===== config.mk =====
export PLATFORM = ihp-sg13g2
export DESIGN_NAME = control_unit
export DESIGN_NICKNAME = d
export VERILOG_FILES = /design/src/rtl/control_unit.sv
export SDC_FILE = /design/constraint.sdc
export NUM_CORES = 1
export LEC_CHECK = 0
export ABC_AREA = 1
export BUFFER_PORTS_ARGS = -buffer_cell sg13g2_buf_2
export CORE_MARGIN = 24
export CORE_UTILIZATION = 45
export CTS_CLUSTER_SIZE = 6
export DETAILED_ROUTE_END_ITERATION = 10
export GPL_TIMING_DRIVEN = 0
export PLACE_DENSITY = 0.92
export SLEW_MARGIN = 20
export SYNTH_ARGS = -nofsm -noshare
export SYNTH_HDL_FRONTEND = slang
export SYNTH_SLANG_ARGS = --single-unit

===== constraint.sdc =====
create_clock -name clk -period 1.2 [get_ports clk]
set_clock_uncertainty 0.15 [all_clocks]
set_input_delay 0.06 -clock clk [delete_from_list [all_inputs] [get_ports clk]]
set_output_delay 0.06 -clock clk [all_outputs]
set_load 0.1 [all_outputs]

===== src/rtl/control_unit.sv =====
// Hardwired Moore controller: three-step fetch (T0-T2), up to five execute steps (T3-T7).
// The opcode is captured on the T2->T3 edge; every strobe is decoded from the registered state.
module control_unit (
    input  logic        clk,
    input  logic        clr,
    input  logic [31:0] IR,
    input  logic        CON_FF_result,
    input  logic        stop,
    output logic        run,
    output logic [4:0]  alu_control,
    output logic        Gra,
    output logic        Grb,
    output logic        Grc,
    output logic        Rin,
    output logic        Rout,
    output logic        BAout,
    output logic        PCout,
    output logic        PCin,
    output logic        pc_increment,
    output logic        IRin,
    output logic        MARin,
    output logic        MDRin,
    output logic        MDRout,
    output logic        read,
    output logic        memoryRead,
    output logic        memoryWrite,
    output logic        RYin,
    output logic        Zhighin,
    output logic        Zlowin,
    output logic        Zhighout,
    output logic        Zlowout,
    output logic        HIin,
    output logic        LOin,
    output logic        HIout,
    output logic        LOout,
    output logic        Cout,
    output logic        CON_FF_in,
    output logic        InPort_read,
    output logic        OutPort_write
);

    typedef enum logic [3:0] {
        S_RESET, S_T0, S_T1, S_T2, S_T3, S_T4, S_T5, S_T6, S_T7, S_HALT
    } state_e;

    typedef enum logic [4:0] {
        OP_LD   = 5'b00000, OP_LDI  = 5'b00001, OP_ST   = 5'b00010,
        OP_ADD  = 5'b00011, OP_SUB  = 5'b00100, OP_AND  = 5'b00101,
        OP_OR   = 5'b00110, OP_ADDI = 5'b01000, OP_ANDI = 5'b01001,
        OP_ORI  = 5'b01010, OP_MUL  = 5'b01111, OP_BR   = 5'b10010,
        OP_JR   = 5'b10011, OP_IN   = 5'b10110, OP_OUT  = 5'b10111,
        OP_MFLO = 5'b11000, OP_MFHI = 5'b11001, OP_NOP  = 5'b11010,
        OP_HALT = 5'b11011
    } opcode_e;

    typedef enum logic [4:0] {
        ALU_NONE = 5'b00000, ALU_ADD = 5'b00011, ALU_SUB = 5'b00100,
        ALU_AND  = 5'b00101, ALU_OR  = 5'b00110, ALU_MUL = 5'b01111
    } alu_e;

    state_e     state_q, state_d;
    logic [4:0] op_q, op_d;
    logic       stop_q, stop_d;

    logic unused_ir_bits;
    assign unused_ir_bits = ^IR[26:0];

    // Final execute step per opcode; 0 means the instruction ends after fetch (nop / unknown).
    function automatic logic [2:0] last_step(input logic [4:0] op);
        case (op)
            OP_ADD, OP_SUB, OP_AND, OP_OR,
            OP_ADDI, OP_ANDI, OP_ORI, OP_LDI:       last_step = 3'd5;
            OP_LD, OP_ST:                           last_step = 3'd7;
            OP_MUL, OP_BR:                          last_step = 3'd6;
            OP_JR, OP_MFHI, OP_MFLO, OP_IN, OP_OUT: last_step = 3'd3;
            default:                                last_step = 3'd0;
        endcase
    endfunction

    function automatic logic [4:0] alu_of(input logic [4:0] op);
        case (op)
            OP_ADD, OP_ADDI, OP_LD, OP_LDI, OP_ST, OP_BR: alu_of = ALU_ADD;
            OP_SUB:                                       alu_of = ALU_SUB;
            OP_AND, OP_ANDI:                              alu_of = ALU_AND;
            OP_OR, OP_ORI:                                alu_of = ALU_OR;
            OP_MUL:                                       alu_of = ALU_MUL;
            default:                                      alu_of = ALU_NONE;
        endcase
    endfunction

    always_ff @(posedge clk or negedge clr) begin
        if (!clr) begin
            state_q <= S_RESET;
            op_q    <= '0;
            stop_q  <= 1'b0;
        end else begin
            state_q <= state_d;
            op_q    <= op_d;
            stop_q  <= stop_d;
        end
    end

    always_comb begin
        state_d = state_q;
        op_d    = op_q;
        stop_d  = stop_q;
        case (state_q)
            S_RESET: state_d = S_T0;
            S_T0: begin
                stop_d  = stop;
                state_d = S_T1;
            end
            S_T1: state_d = S_T2;
            S_T2: begin
                op_d = IR[31:27];
                if (stop_q || IR[31:27] == OP_HALT)
                    state_d = S_HALT;
                else if (last_step(IR[31:27]) == 3'd0)
                    state_d = S_T0;
                else
                    state_d = S_T3;
            end
            S_T3:    state_d = (last_step(op_q) == 3'd3) ? S_T0 : S_T4;
            S_T4:    state_d = S_T5;
            S_T5:    state_d = (last_step(op_q) == 3'd5) ? S_T0 : S_T6;
            S_T6:    state_d = (last_step(op_q) == 3'd6) ? S_T0 : S_T7;
            S_T7:    state_d = S_T0;
            S_HALT:  state_d = S_HALT;
            default: state_d = S_RESET;
        endcase
    end

    assign run = (state_q != S_RESET) && (state_q != S_HALT);

    always_comb begin
        alu_control   = ALU_NONE;
        Gra           = 1'b0;
        Grb           = 1'b0;
        Grc           = 1'b0;
        Rin           = 1'b0;
        Rout          = 1'b0;
        BAout         = 1'b0;
        PCout         = 1'b0;
        PCin          = 1'b0;
        pc_increment  = 1'b0;
        IRin          = 1'b0;
        MARin         = 1'b0;
        MDRin         = 1'b0;
        MDRout        = 1'b0;
        read          = 1'b0;
        memoryRead    = 1'b0;
        memoryWrite   = 1'b0;
        RYin          = 1'b0;
        Zhighin       = 1'b0;
        Zlowin        = 1'b0;
        Zhighout      = 1'b0;
        Zlowout       = 1'b0;
        HIin          = 1'b0;
        LOin          = 1'b0;
        HIout         = 1'b0;
        LOout         = 1'b0;
        Cout          = 1'b0;
        CON_FF_in     = 1'b0;
        InPort_read   = 1'b0;
        OutPort_write = 1'b0;
        case (state_q)
            S_T0: begin
                PCout = 1'b1; MARin = 1'b1; pc_increment = 1'b1;
            end
            S_T1: begin
                memoryRead = 1'b1; read = 1'b1; MDRin = 1'b1;
            end
            S_T2: begin
                MDRout = 1'b1; IRin = 1'b1;
            end
            S_T3: begin
                case (op_q)
                    OP_ADD, OP_SUB, OP_AND, OP_OR, OP_ADDI, OP_ANDI, OP_ORI: begin
                        Grb = 1'b1; Rout = 1'b1; RYin = 1'b1;
                    end
                    OP_LD, OP_LDI, OP_ST: begin
                        Grb = 1'b1; BAout = 1'b1; Rout = 1'b1; RYin = 1'b1;
                    end
                    OP_MUL: begin
                        Gra = 1'b1; Rout = 1'b1; RYin = 1'b1;
                    end
                    OP_BR: begin
                        Gra = 1'b1; Rout = 1'b1; CON_FF_in = 1'b1;
                    end
                    OP_JR: begin
                        Gra = 1'b1; Rout = 1'b1; PCin = 1'b1;
                    end
                    OP_MFHI: begin
                        HIout = 1'b1; Gra = 1'b1; Rin = 1'b1;
                    end
                    OP_MFLO: begin
                        LOout = 1'b1; Gra = 1'b1; Rin = 1'b1;
                    end
                    OP_IN: begin
                        InPort_read = 1'b1; Gra = 1'b1; Rin = 1'b1;
                    end
                    OP_OUT: begin
                        Gra = 1'b1; Rout = 1'b1; OutPort_write = 1'b1;
                    end
                    default: ;
                endcase
            end
            S_T4: begin
                case (op_q)
                    OP_ADD, OP_SUB, OP_AND, OP_OR: begin
                        Grc = 1'b1; Rout = 1'b1; alu_control = alu_of(op_q); Zlowin = 1'b1;
                    end
                    OP_ADDI, OP_ANDI, OP_ORI, OP_LD, OP_LDI, OP_ST: begin
                        Cout = 1'b1; alu_control = alu_of(op_q); Zlowin = 1'b1;
                    end
                    OP_MUL: begin
                        Grb = 1'b1; Rout = 1'b1; alu_control = alu_of(op_q);
                        Zhighin = 1'b1; Zlowin = 1'b1;
                    end
                    OP_BR: begin
                        PCout = 1'b1; RYin = 1'b1;
                    end
                    default: ;
                endcase
            end
            S_T5: begin
                case (op_q)
                    OP_ADD, OP_SUB, OP_AND, OP_OR, OP_ADDI, OP_ANDI, OP_ORI, OP_LDI: begin
                        Zlowout = 1'b1; Gra = 1'b1; Rin = 1'b1;
                    end
                    OP_LD, OP_ST: begin
                        Zlowout = 1'b1; MARin = 1'b1;
                    end
                    OP_MUL: begin
                        Zlowout = 1'b1; LOin = 1'b1;
                    end
                    OP_BR: begin
                        Cout = 1'b1; alu_control = alu_of(op_q); Zlowin = 1'b1;
                    end
                    default: ;
                endcase
            end
            S_T6: begin
                case (op_q)
                    OP_LD: begin
                        memoryRead = 1'b1; read = 1'b1; MDRin = 1'b1;
                    end
                    OP_ST: begin
                        Gra = 1'b1; Rout = 1'b1; MDRin = 1'b1;
                    end
                    OP_MUL: begin
                        Zhighout = 1'b1; HIin = 1'b1;
                    end
                    OP_BR: begin
                        // Branch target load is gated by the live condition flag.
                        Zlowout = 1'b1; PCin = CON_FF_result;
                    end
                    default: ;
                endcase
            end
            S_T7: begin
                case (op_q)
                    OP_LD: begin
                        MDRout = 1'b1; Gra = 1'b1; Rin = 1'b1;
                    end
                    OP_ST: memoryWrite = 1'b1;
                    default: ;
                endcase
            end
            default: ;
        endcase
    end

endmodule


==> results_dict.tcl, run 1 <==
set metrics [dict create \
    synth_comb_area_leader "simple AND/OR/NAND/NOR gates" \
    synthSimpleGateAreaFrac_pct 46.9 \
    worstEndpointGrtRepair "PCin" \
    muxShareOfSynthArea_pct 0 \
    yosys-top-cells-count "nand2_1, inv_1, nor2_1" \
    synthDistinctLibCells 22 \
    dieWidth_um 113 \
    fp.dieH_um 113 \
    portBuffers 42 \
    yosysMostFrequentCell "nand2_1" \
    detailed_place_hpwl_um 4160 \
    synth_area_mm2 0.00190 \
    synth_top_area_share_pct 25.8 \
    stop_error "[ERROR DPL-0038] Utilization greater than 100%, impossible to legalize" \
    htreeDepth 1 \
    cts_made_buffers 3 \
    seq_area_frac_synth_pct 25.8 \
    root_buffer "buf_2" \
    yosys.area.top_type "dfrbpq_1" \
    ys_seq_elements 10 \
    synthTopCellsByArea "dfrbpq_1, nand2_1, inv_1, nor2_1, nand3_1" \
    status "stopped before the end" \
    synthCells 185 \
    synth_compound_gate_area_share_pct 13.3 \
    worst-ep-kind "top-level output" \
    synth_xor_area_share_pct 0 \
    initial_core_util_pct 48.4 \
    synth_ff_type "dfrbpq_1" \
    core.rowCount 16 \
    lastStage "global routing (5_1_grt)" \
    grt_max_degree 9 \
    clk_path_buf_depth 2 \
    clock_sinks 10 \
    synth_area_per_cell_um2 10.2 \
    io_pins 71 \
    synth_fp_nets 221 \
    ys_warn_count 1 \
    gp_congestion 0.515 \
]
[logic make-up after synthesis]
family / Yosys count
AND/OR/NAND/NOR: 106
buffers and inverters: 41
AO/OA/AOI/OAI: 27
flip-flops: 10
other: 1
[through the flow]
stage / instance area [um2] / setup WS [ns] / setup TNS, ns / utilization (%) / instances
floorplan: 2010 / -0.730 / -8.55 / - / 185
global placement: 2390 / -0.189 / -1.55 / 61.1 / 227
detailed placement: 2410 / -0.201 / -2.59 / 61.6 / 230
CTS: 3550 / -0.180 / -2.61 / 90.6 / 284
[repair_timing]
| action | CTS |
|---|---|
| setup endpoints to repair | 40 |
| hold buffers | 7 |
| endpoints found under the hold margin | 8 |
| setup buffers | 47 |
| resized for setup | 101 |
| pin swaps | 27 |
==> run 2: changes to the inputs <==
CORE_AREA = 24 24 115 118   (was default)
CORE_MARGIN = default   (was 24)
CORE_UTILIZATION = default   (was 45)
CTS_CLUSTER_SIZE = default   (was 6)
DIE_AREA = 0 0 139 142   (was default)
PLACE_DENSITY = default   (was 0.92)
PLACE_DENSITY_LB_ADDON = 0.15   (was default)
==> run 2 against run 1 <==
Compared with the run above:
- the flow now finishes, with violations (negative setup slack)
- synthesized area unchanged
- synthesized cell count unchanged
==> results_dict.tcl, run 2 <==
set metrics [dict create \
    largest_register_ff_count 5 \
    largestRegisters "op_q x5, state_q x4, stop_q x1" \
    grt_overflow 0 \
    leakagePower_nw 310 \
    gp_congestion 0.523 \
    core_area_mm2 0.00823 \
    portBuffers 42 \
    core.rowCount 24 \
    finalCriticalPeriod_ns 1.38 \
    end_kind "output port" \
    cp-start-kind "register" \
    setup_ws_ns -0.176 \
    status "finished, violations left" \
    setup_viol 27 \
    path_clk_slew_ns 0.04 \
    htreeDepth 1 \
    dieWidth_um 139 \
    synth_top_area_share_pct 25.8 \
    root_buffer "buf_4" \
    wl_per_cell_um 21.6 \
    yosys.area.top_type "dfrbpq_1" \
    antenna_found_initial 0 \
    grtUsageTotal_pct 4.44 \
    fin_tns_setup_ns -2.80 \
    fin_nets 344 \
    power_density_mw_per_mm2 915 \
    routed-via-count 1564 \
    grt_pass1_vias 1577 \
    worst_ep_arrival_time_ns 1.17 \
    drive_gt1_share_pct 50.3 \
    seq_area_frac_synth_pct 25.8 \
    tritoncts "built" \
    hold_viol 0 \
    drtIter0Drc 55 \
    fin_crit_sh_pct 115 \
    layout_commonest_cell "buf_1" \
    yosys-top-cells-count "nand2_1, inv_1, nor2_1" \
    cts_made_buffers 3 \
    crit_chain "nor2_2 > nand2_2 > nor2_2 > buf_1 > nand3_1 > nand2_1 > a21oi_2 > nand2_2 > buf_8" \
    clock_latency_ns 0.17 \
    rsz0062_at_grt "true" \
    drv_slew 0 \
    synth_area_per_cell_um2 10.2 \
    grt_max_degree 9 \
    tightest_slew_ns 0.245 \
    fp.dieH_um 142 \
    io_pins 71 \
    path_class "reg2out" \
    yosysMostFrequentCell "nand2_1" \
    clock.fmax_mhz 727 \
    synth_fp_nets 221 \
    cp_max_fo 5 \
    min_path_type "reg2reg" \
    synthDistinctLibCells 22 \
    synthCells 185 \
    ir_worst_vdd_v 0.0167 \
    viasPerCell 5.11 \
    die_area_mm2 0.0197 \
    route.detailed.drc 0 \
    clk_path_buf_depth 2 \
    detailed_place_hpwl_um 4720 \
    finalWirelength_um 6620 \
    slowest_stage "dfrbpq_2" \
    drv_fanout 0 \
    detail-route-antenna-nets 0 \
    taps 0 \
    initial_core_util_pct 23.0 \
    synth_ff_type "dfrbpq_1" \
    final_cell_mix "buf_1, buf_8, buf_2, nand2_1, nor2_2" \
    ys_seq_elements 10 \
    largest-register "op_q" \
    grt_pass1_wl_um 10000 \
    cap_violations 0 \
    timing.slew.headroom_pct 90.2 \
    num_antenna_cells 0 \
    area_growth_pct 105 \
    fin_util_pct 47.3 \
    ys_warn_count 1 \
    first_pass_iters 4 \
    violations "negative setup slack" \
    synthTopCellsByArea "dfrbpq_1, nand2_1, inv_1, nor2_1, nand3_1" \
    fill_cells 527 \
    cp_data_required_time_ns 0.99 \
    synth_area_mm2 0.00190 \
    slowest_delay_ns 0.22 \
    clock_sinks 10 \
    timing.hold.ws_ns 0.154 \
]
-- run 2: cell counts after synthesis --
Identical to the previous run, type by type.
-- run 2: logic make-up (layout without fill, tap and decap cells) --
family          Yosys count  count (layout)  share of synthesized area, %
flops                    10              10                          25.8
compound gates           27              27                          13.3
buf+inv                  41             162                          13.6
other cells               1               1                         0.383
simple gates            106             106                          46.9
-- run 2: worst paths after layout --
check,cells past startpoint,start,to,slack (ns)
min in group asynchronous,2,clr,op_q[3],0.29
worst max register to register,10,op_q[0],state_q[0],0
worst min-delay path,2,stop_q,stop_q,0.15
worst max-delay path,9,op_q[3],Rout,-0.18
worst min register to register,2,stop_q,stop_q,0.15
max in group asynchronous,3,clr,stop_q,0.30
-- run 2: stage by stage --
stage | instance area, um2 | setup WS, ns | total power [mW] | instances
2_1_floorplan | 2010 | -0.730 | 2.16 | 185
3_3_place_gp | 2390 | -0.246 | 2.54 | 227
3_5_place_dp | 2410 | -0.222 | 2.54 | 230
4_1_cts | 3640 | -0.124 | 3.38 | 286
5_1_grt | 3890 | -0.281 | 3.77 | 306
6_report | 3890 | -0.176 | 3.56 | 306
-- run 2: per-layer routing --
metal / GRT usage, % / wire length [um] / vias to the layer above
Metal1: - / - / 839
Metal2: 11.0 / 3490 / 703
Metal3: 7.23 / 3020 / 22
Metal4: 0 / 114 / 0
Metal5: 0 / 0 / -
-- run 2: critical path: cells and delay by family (launching register included) --
kind,cells,cell delay [ns]
buffers and inverters,2,0.21
AND/OR/NAND/NOR,6,0.51
flip-flops,1,0.22
AO/OA/AOI/OAI,1,0.05
-- run 2: cell type report --
type	instances	area (um2)	area share (%)
plain buffers	5	72.6	1.87
clock buffers	3	43.5	1.12
inverters	35	247	6.34
multi-input cells	133	1340	34.4
flip-flops and latches	10	504	13.0
tie cells	1	7.26	0.187
repair buffers	119	1680	43.1
-- run 2: power breakdown --
part | switching [mW] | internal, mW
sequential | 0.126 | 0.682
combinational | 1.56 | 1.03
clock | 0.0706 | 0.0916
-- run 2: repair_timing --
action | CTS | global route
endpoints found under the hold margin | 8 | 0
setup buffers | 46 | 24
hold buffers | 7 | 0
gates resized for setup | 119 | 21
setup endpoints to repair | 40 | 42
pin swaps | 34 | 23
No activity file was read; power rests on OpenSTA's default activity.
==> run 3: changes to the inputs <==
--- a/config.mk
+++ b/config.mk
@@ -8,7 +8,7 @@
 export ABC_AREA = 1
 export BUFFER_PORTS_ARGS = -buffer_cell sg13g2_buf_2
-export CORE_AREA = 24 24 115 118
+export CORE_AREA = 25 25 116 119
 export DETAILED_ROUTE_END_ITERATION = 10
-export DIE_AREA = 0 0 139 142
+export DIE_AREA = 0 0 141 144
 export GPL_TIMING_DRIVEN = 0
 export PLACE_DENSITY_LB_ADDON = 0.15
==> constraint.sdc (replaced) <==
create_clock -name clk -period 1.2 [get_ports clk]
set_clock_uncertainty 0.15 [all_clocks]
set_input_delay 0.18 -clock clk [delete_from_list [all_inputs] [get_ports clk]]
set_output_delay 0.18 -clock clk [all_outputs]
set_load 0.1 [all_outputs]
==> run 3 against run 2 <==
Compared with the run above:
- the run still ends with negative setup slack unresolved
- core utilization is 3.3 points higher
- maximum frequency is 8.1% lower
- sequential share of layout area is 0.78 points lower
- highest routed layer unchanged
==> results_dict.tcl, run 3 (same netlist as run 2, synthesis figures left out) <==
set metrics [dict create \
    die_area_mm2 0.0203 \
    num_antenna_cells 0 \
    rsz0062_at_grt "true" \
    dieWidth_um 141 \
    gp_congestion 0.526 \
    detail-route-antenna-nets 0 \
    fin_nets 355 \
    holdBufCountCts 0 \
    slowest_delay_ns 0.20 \
    fin_util_pct 50.6 \
    first_pass_iters 4 \
    crit_chain "inv_2 > nor2_2 > inv_2 > nor3_2 > buf_8 > buf_2 > nand4_1 > nand3_1 > buf_8" \
    cp_data_required_time_ns 0.87 \
    path_class "reg2out" \
    power_density_mw_per_mm2 932 \
    slowest_stage "dfrbpq_2" \
    taps 0 \
    worst_ep_arrival_time_ns 1.17 \
    route.detailed.drc 0 \
    root_buffer "buf_4" \
    clock_latency_ns 0.17 \
    initial_core_util_pct 23.2 \
    leakagePower_nw 302 \
    clock_sinks 10 \
    dp.cells 230 \
    htreeDepth 1 \
    status "finished, violations left" \
    hold_viol 0 \
    path_clk_slew_ns 0.04 \
    tritoncts "built" \
    clock.fmax_mhz 668 \
    final_cell_mix "buf_1, buf_8, buf_2, nand2_1, nor2_2" \
    grt_overflow 0 \
    clk_path_buf_depth 2 \
    cp-start-kind "register" \
    portBuffers 42 \
    ir_worst_vdd_v 0.00974 \
    drv_fanout 0 \
    fill_cells 488 \
    post_dp_cell_area_mm2 0.00243 \
    tightest_slew_ns 0.235 \
    drv_slew 0 \
    largestRegisters "op_q x5, state_q x4, stop_q x1" \
    setup_viol 34 \
    core_area_mm2 0.00819 \
    power.total_mw 3.86 \
    min_path_type "in2reg" \
    setup_ws_ns -0.297 \
    grt_pass1_vias 1652 \
    largest_register_ff_count 5 \
    cp_max_fo 4 \
    wl_per_cell_um 21.8 \
    area_growth_pct 118 \
    fin_crit_sh_pct 125 \
    drive_gt1_share_pct 50.3 \
    routed-via-count 1628 \
    layout_commonest_cell "buf_1" \
    multi_input_area_mm2 0.00135 \
    fp.dieH_um 144 \
    core.rowCount 24 \
    violations "negative setup slack" \
    grt_max_degree 9 \
    finish.instance_area_mm2 0.00414 \
    grt_pass1_wl_um 10400 \
    finalWirelength_um 6930 \
    drtIter0Drc 89 \
    cap_violations 0 \
    detailed_place_hpwl_um 4780 \
    largest-register "op_q" \
    fin_cells 318 \
    cts_made_buffers 3 \
    finalCriticalPeriod_ns 1.50 \
    final-seq-area_um2 504 \
    io_pins 71 \
    end_kind "output port" \
    viasPerCell 5.12 \
    grtUsageTotal_pct 4.44 \
    antenna_found_initial 0 \
    timing.slew.headroom_pct 90.6 \
]
-- run 3: changes by cell type in the layout (fill, tap and decap cells not counted), moves of 2 or more --
cell / delta
inv_2: +2
inv_4: -2
buf_16: +4
nand2_1: -2
buf_2: -5
buf_1: +15
nand2_2: +2
dlygate4sd3_1: -7
buf_8: +5
-- run 3: area by class of cell --
type	instances	share of cell area, %
inverters	35	5.78
repair buffers	129	46.1
flip-flops and latches	10	12.2
tie cells	1	0.175
clock buffers	4	1.23
plain buffers	6	1.97
multi-input cells	133	32.5
-- run 3: what timing repair did --
action / in CTS / in global routing
setup endpoints to repair: 40 / 37
setup buffers: 74 / 32
pin swaps: 35 / 31
hold endpoints to repair: 0 / 0
resized for setup: 119 / 32
-- run 3: final timing paths --
kind                       slack, ns        from  cells past startpoint         end
setup reg to reg                0.02     op_q[0]                     10  state_q[0]
hold reg to reg                 0.16      stop_q                      2      stop_q
hold / removal                  0.02        stop                      3      stop_q
max in group asynchronous       0.56         clr                      2      stop_q
setup / recovery               -0.30  state_q[2]                      9        Cout
min in group asynchronous       0.04         clr                      1     op_q[4]
-- run 3: metal layers --
layer	GRT usage (%)	wire length, um	vias up
Metal2	11.1	3640	722
Metal4	0.244	203	0
Metal1	-	-	865
Metal5	0	0	-
Metal3	6.90	3090	41
-- run 3: critical path: cells and delay by family, from the launching register on --
family / cells / cell delay (ns)
buf+inv: 5 / 0.40
flops: 1 / 0.20
simple gates: 4 / 0.39
-- run 3: per-stage QoR --
stage	setup WS, ns	hold slack (ns)	setup TNS (ns)
2_1_floorplan	-0.850	0.127	-11.78
3_3_place_gp	-0.363	0.145	-6.08
3_5_place_dp	-0.366	0.147	-5.49
4_1_cts	-0.264	0.0204	-6.01
5_1_grt	-0.390	0.0339	-9.61
6_report	-0.297	0.0214	-6.93
-- run 3: power breakdown --
part           internal [mW]  switching, mW
clock network          0.101         0.0740
registers              0.682          0.124
logic                   1.24           1.63
total                   2.02           1.83
==> run 4: changes to the inputs <==
CORE_AREA = 17 17 108 111   (was 25 25 116 119)
DIE_AREA = 0 0 125 128   (was 0 0 141 144)
==> run 4 against run 3 <==
Compared with the run above:
- the run still ends with negative setup slack unresolved
- sequential power up 4.2%
- global-route usage grew 1.3 points
- die area shrank 21%
- worst setup slack got worse by 0.051 ns
- wire length down 5.1%
- maximum frequency decreased by 3.3%
- clock power down 3%
- final area shrank 4.0%
- final cell count shrank 2.2%
- largest power group unchanged
==> results_dict.tcl, run 4 (same netlist as run 2, synthesis figures left out) <==
set metrics [dict create \
    status "finished, violations left" \
    violations "negative setup slack" \
    holdBufCountCts 0 \
    clock_latency_ns 0.17 \
    crit_chain "inv_2 > nor2_2 > buf_1 > nand2_2 > buf_1 > inv_2 > nand3_1 > buf_1 > o21ai_1 > buf_8" \
    leakagePower_nw 307 \
    end_kind "output port" \
    wl_per_cell_um 21.1 \
    path_clk_slew_ns 0.04 \
    r2r_slack_ns 0.02 \
    detail-route-antenna-nets 0 \
    viasPerCell 5.24 \
    wl_metal4_um 207 \
    metal2_length_um 3660 \
    finalWirelength_um 6580 \
    fin_nets 348 \
    tritoncts "built" \
    dieWidth_um 125 \
    tightest_slew_ns 0.227 \
    fin_tns_setup_ns -7.99 \
    taps 0 \
    multi_input_area_mm2 0.00135 \
    core_area_mm2 0.00823 \
    finalCriticalPeriod_ns 1.55 \
    grt_pass1_wl_um 10400 \
    worst_ep_arrival_time_ns 1.22 \
    metal3_length_um 2710 \
    grt_overflow 0 \
    setup_ws_ns -0.348 \
    grt_pass1_vias 1611 \
    root_buffer "buf_4" \
    fp.dieH_um 128 \
    antenna_found_initial 0 \
    drtIter0Drc 78 \
    cp-start-kind "register" \
    area_growth_pct 110 \
    drv_slew 0 \
    rsz0062_at_grt "true" \
    hold_viol 0 \
    cpMostUsedCell "buf_1" \
    first_pass_iters 4 \
    initial_core_util_pct 23.0 \
    fill_cells 516 \
    routed-via-count 1630 \
    route.detailed.drc 0 \
    drv_fanout 0 \
    core.rowCount 24 \
    cp_max_fo 4 \
    largest-register "op_q" \
    clock.fmax_mhz 646 \
    power_density_mw_per_mm2 900 \
    dp_slack_ns -0.353 \
    top_layer "Metal4" \
    min_path_type "in2reg" \
    ir_worst_vdd_v 0.00918 \
    fin_crit_sh_pct 129 \
    grt_max_degree 9 \
    largestRegisters "op_q x5, state_q x4, stop_q x1" \
    drive_gt1_share_pct 49.8 \
    cts_made_buffers 3 \
    cp_num_buf_inv 6 \
    final-seq-area_um2 506 \
    timing.slew.headroom_pct 90.9 \
    gp_congestion 0.474 \
    detailed_place_hpwl_um 4360 \
    cap_violations 0 \
    slowest_stage "dfrbpq_2" \
    die_area_mm2 0.0160 \
    slowest_delay_ns 0.19 \
    critPathTopFamily "buffers and inverters" \
    io_pins 71 \
    cp_data_required_time_ns 0.87 \
    clk_path_buf_depth 2 \
    largest_register_ff_count 5 \
    portBuffers 42 \
    grtUsageTotal_pct 5.79 \
    setup_viol 34 \
    layout_commonest_cell "buf_1" \
    num_antenna_cells 0 \
    path_class "reg2out" \
    htreeDepth 1 \
    final_cell_mix "buf_1, buf_8, nand2_1, nor2_2, buf_2" \
    clock_sinks 10 \
]
## run 4: layout make-up
| type | instances | share of cell area, % |
|---|---|---|
| Buffer | 5 | 1.46 |
| Timing Repair Buffer | 123 | 44.1 |
| Inverter | 35 | 6.26 |
| Clock buffer | 4 | 1.28 |
| Sequential cell | 10 | 12.7 |
| Tie cell | 1 | 0.183 |
| Multi-Input combinational cell | 133 | 34.0 |
## run 4: final timing paths
check / start / endpoint / cells past startpoint
max: state_q[2] / PCin / 10
min: stop / stop_q / 3
max reg2reg: state_q[3] / op_q[4] / 8
min in group asynchronous: clr / op_q[3] / 1
min reg2reg: stop_q / stop_q / 2
max in group asynchronous: clr / stop_q / 2
## run 4: through the flow
stage	util, %	power, mW	hold WS, ns	cell area, um2	cells
2_1_floorplan	-	2.19	0.127	2030	185
3_3_place_gp	29.3	2.56	0.146	2410	227
3_5_place_dp	29.6	2.56	0.149	2430	230
4_1_cts	45.1	3.38	0.0209	3710	302
5_1_grt	48.3	3.76	0.0343	3970	311
6_report	48.3	3.58	0.0227	3970	311
## run 4: timing repair
action,CTS,global route
setup endpoints to repair,40,44
pin swaps,39,31
cloned,0,0
gates resized for setup,117,25
setup buffers,70,32
## run 4: metal layers
layer | track usage, % | vias to the layer above
Metal5 | 0 | -
Metal4 | 0.245 | 0
Metal3 | 7.89 | 47
Metal2 | 16.3 | 735
Metal1 | - | 848
## run 4: tightest hold or removal path: stages
cell and delay, ns:
buf_2 0.06, nand2_1 0.03, o21ai_1 0.04
## run 4: where the power goes
part	switching, mW	internal, mW
clock	0.0693	0.101
combinational	1.53	1.04
sequential	0.153	0.686
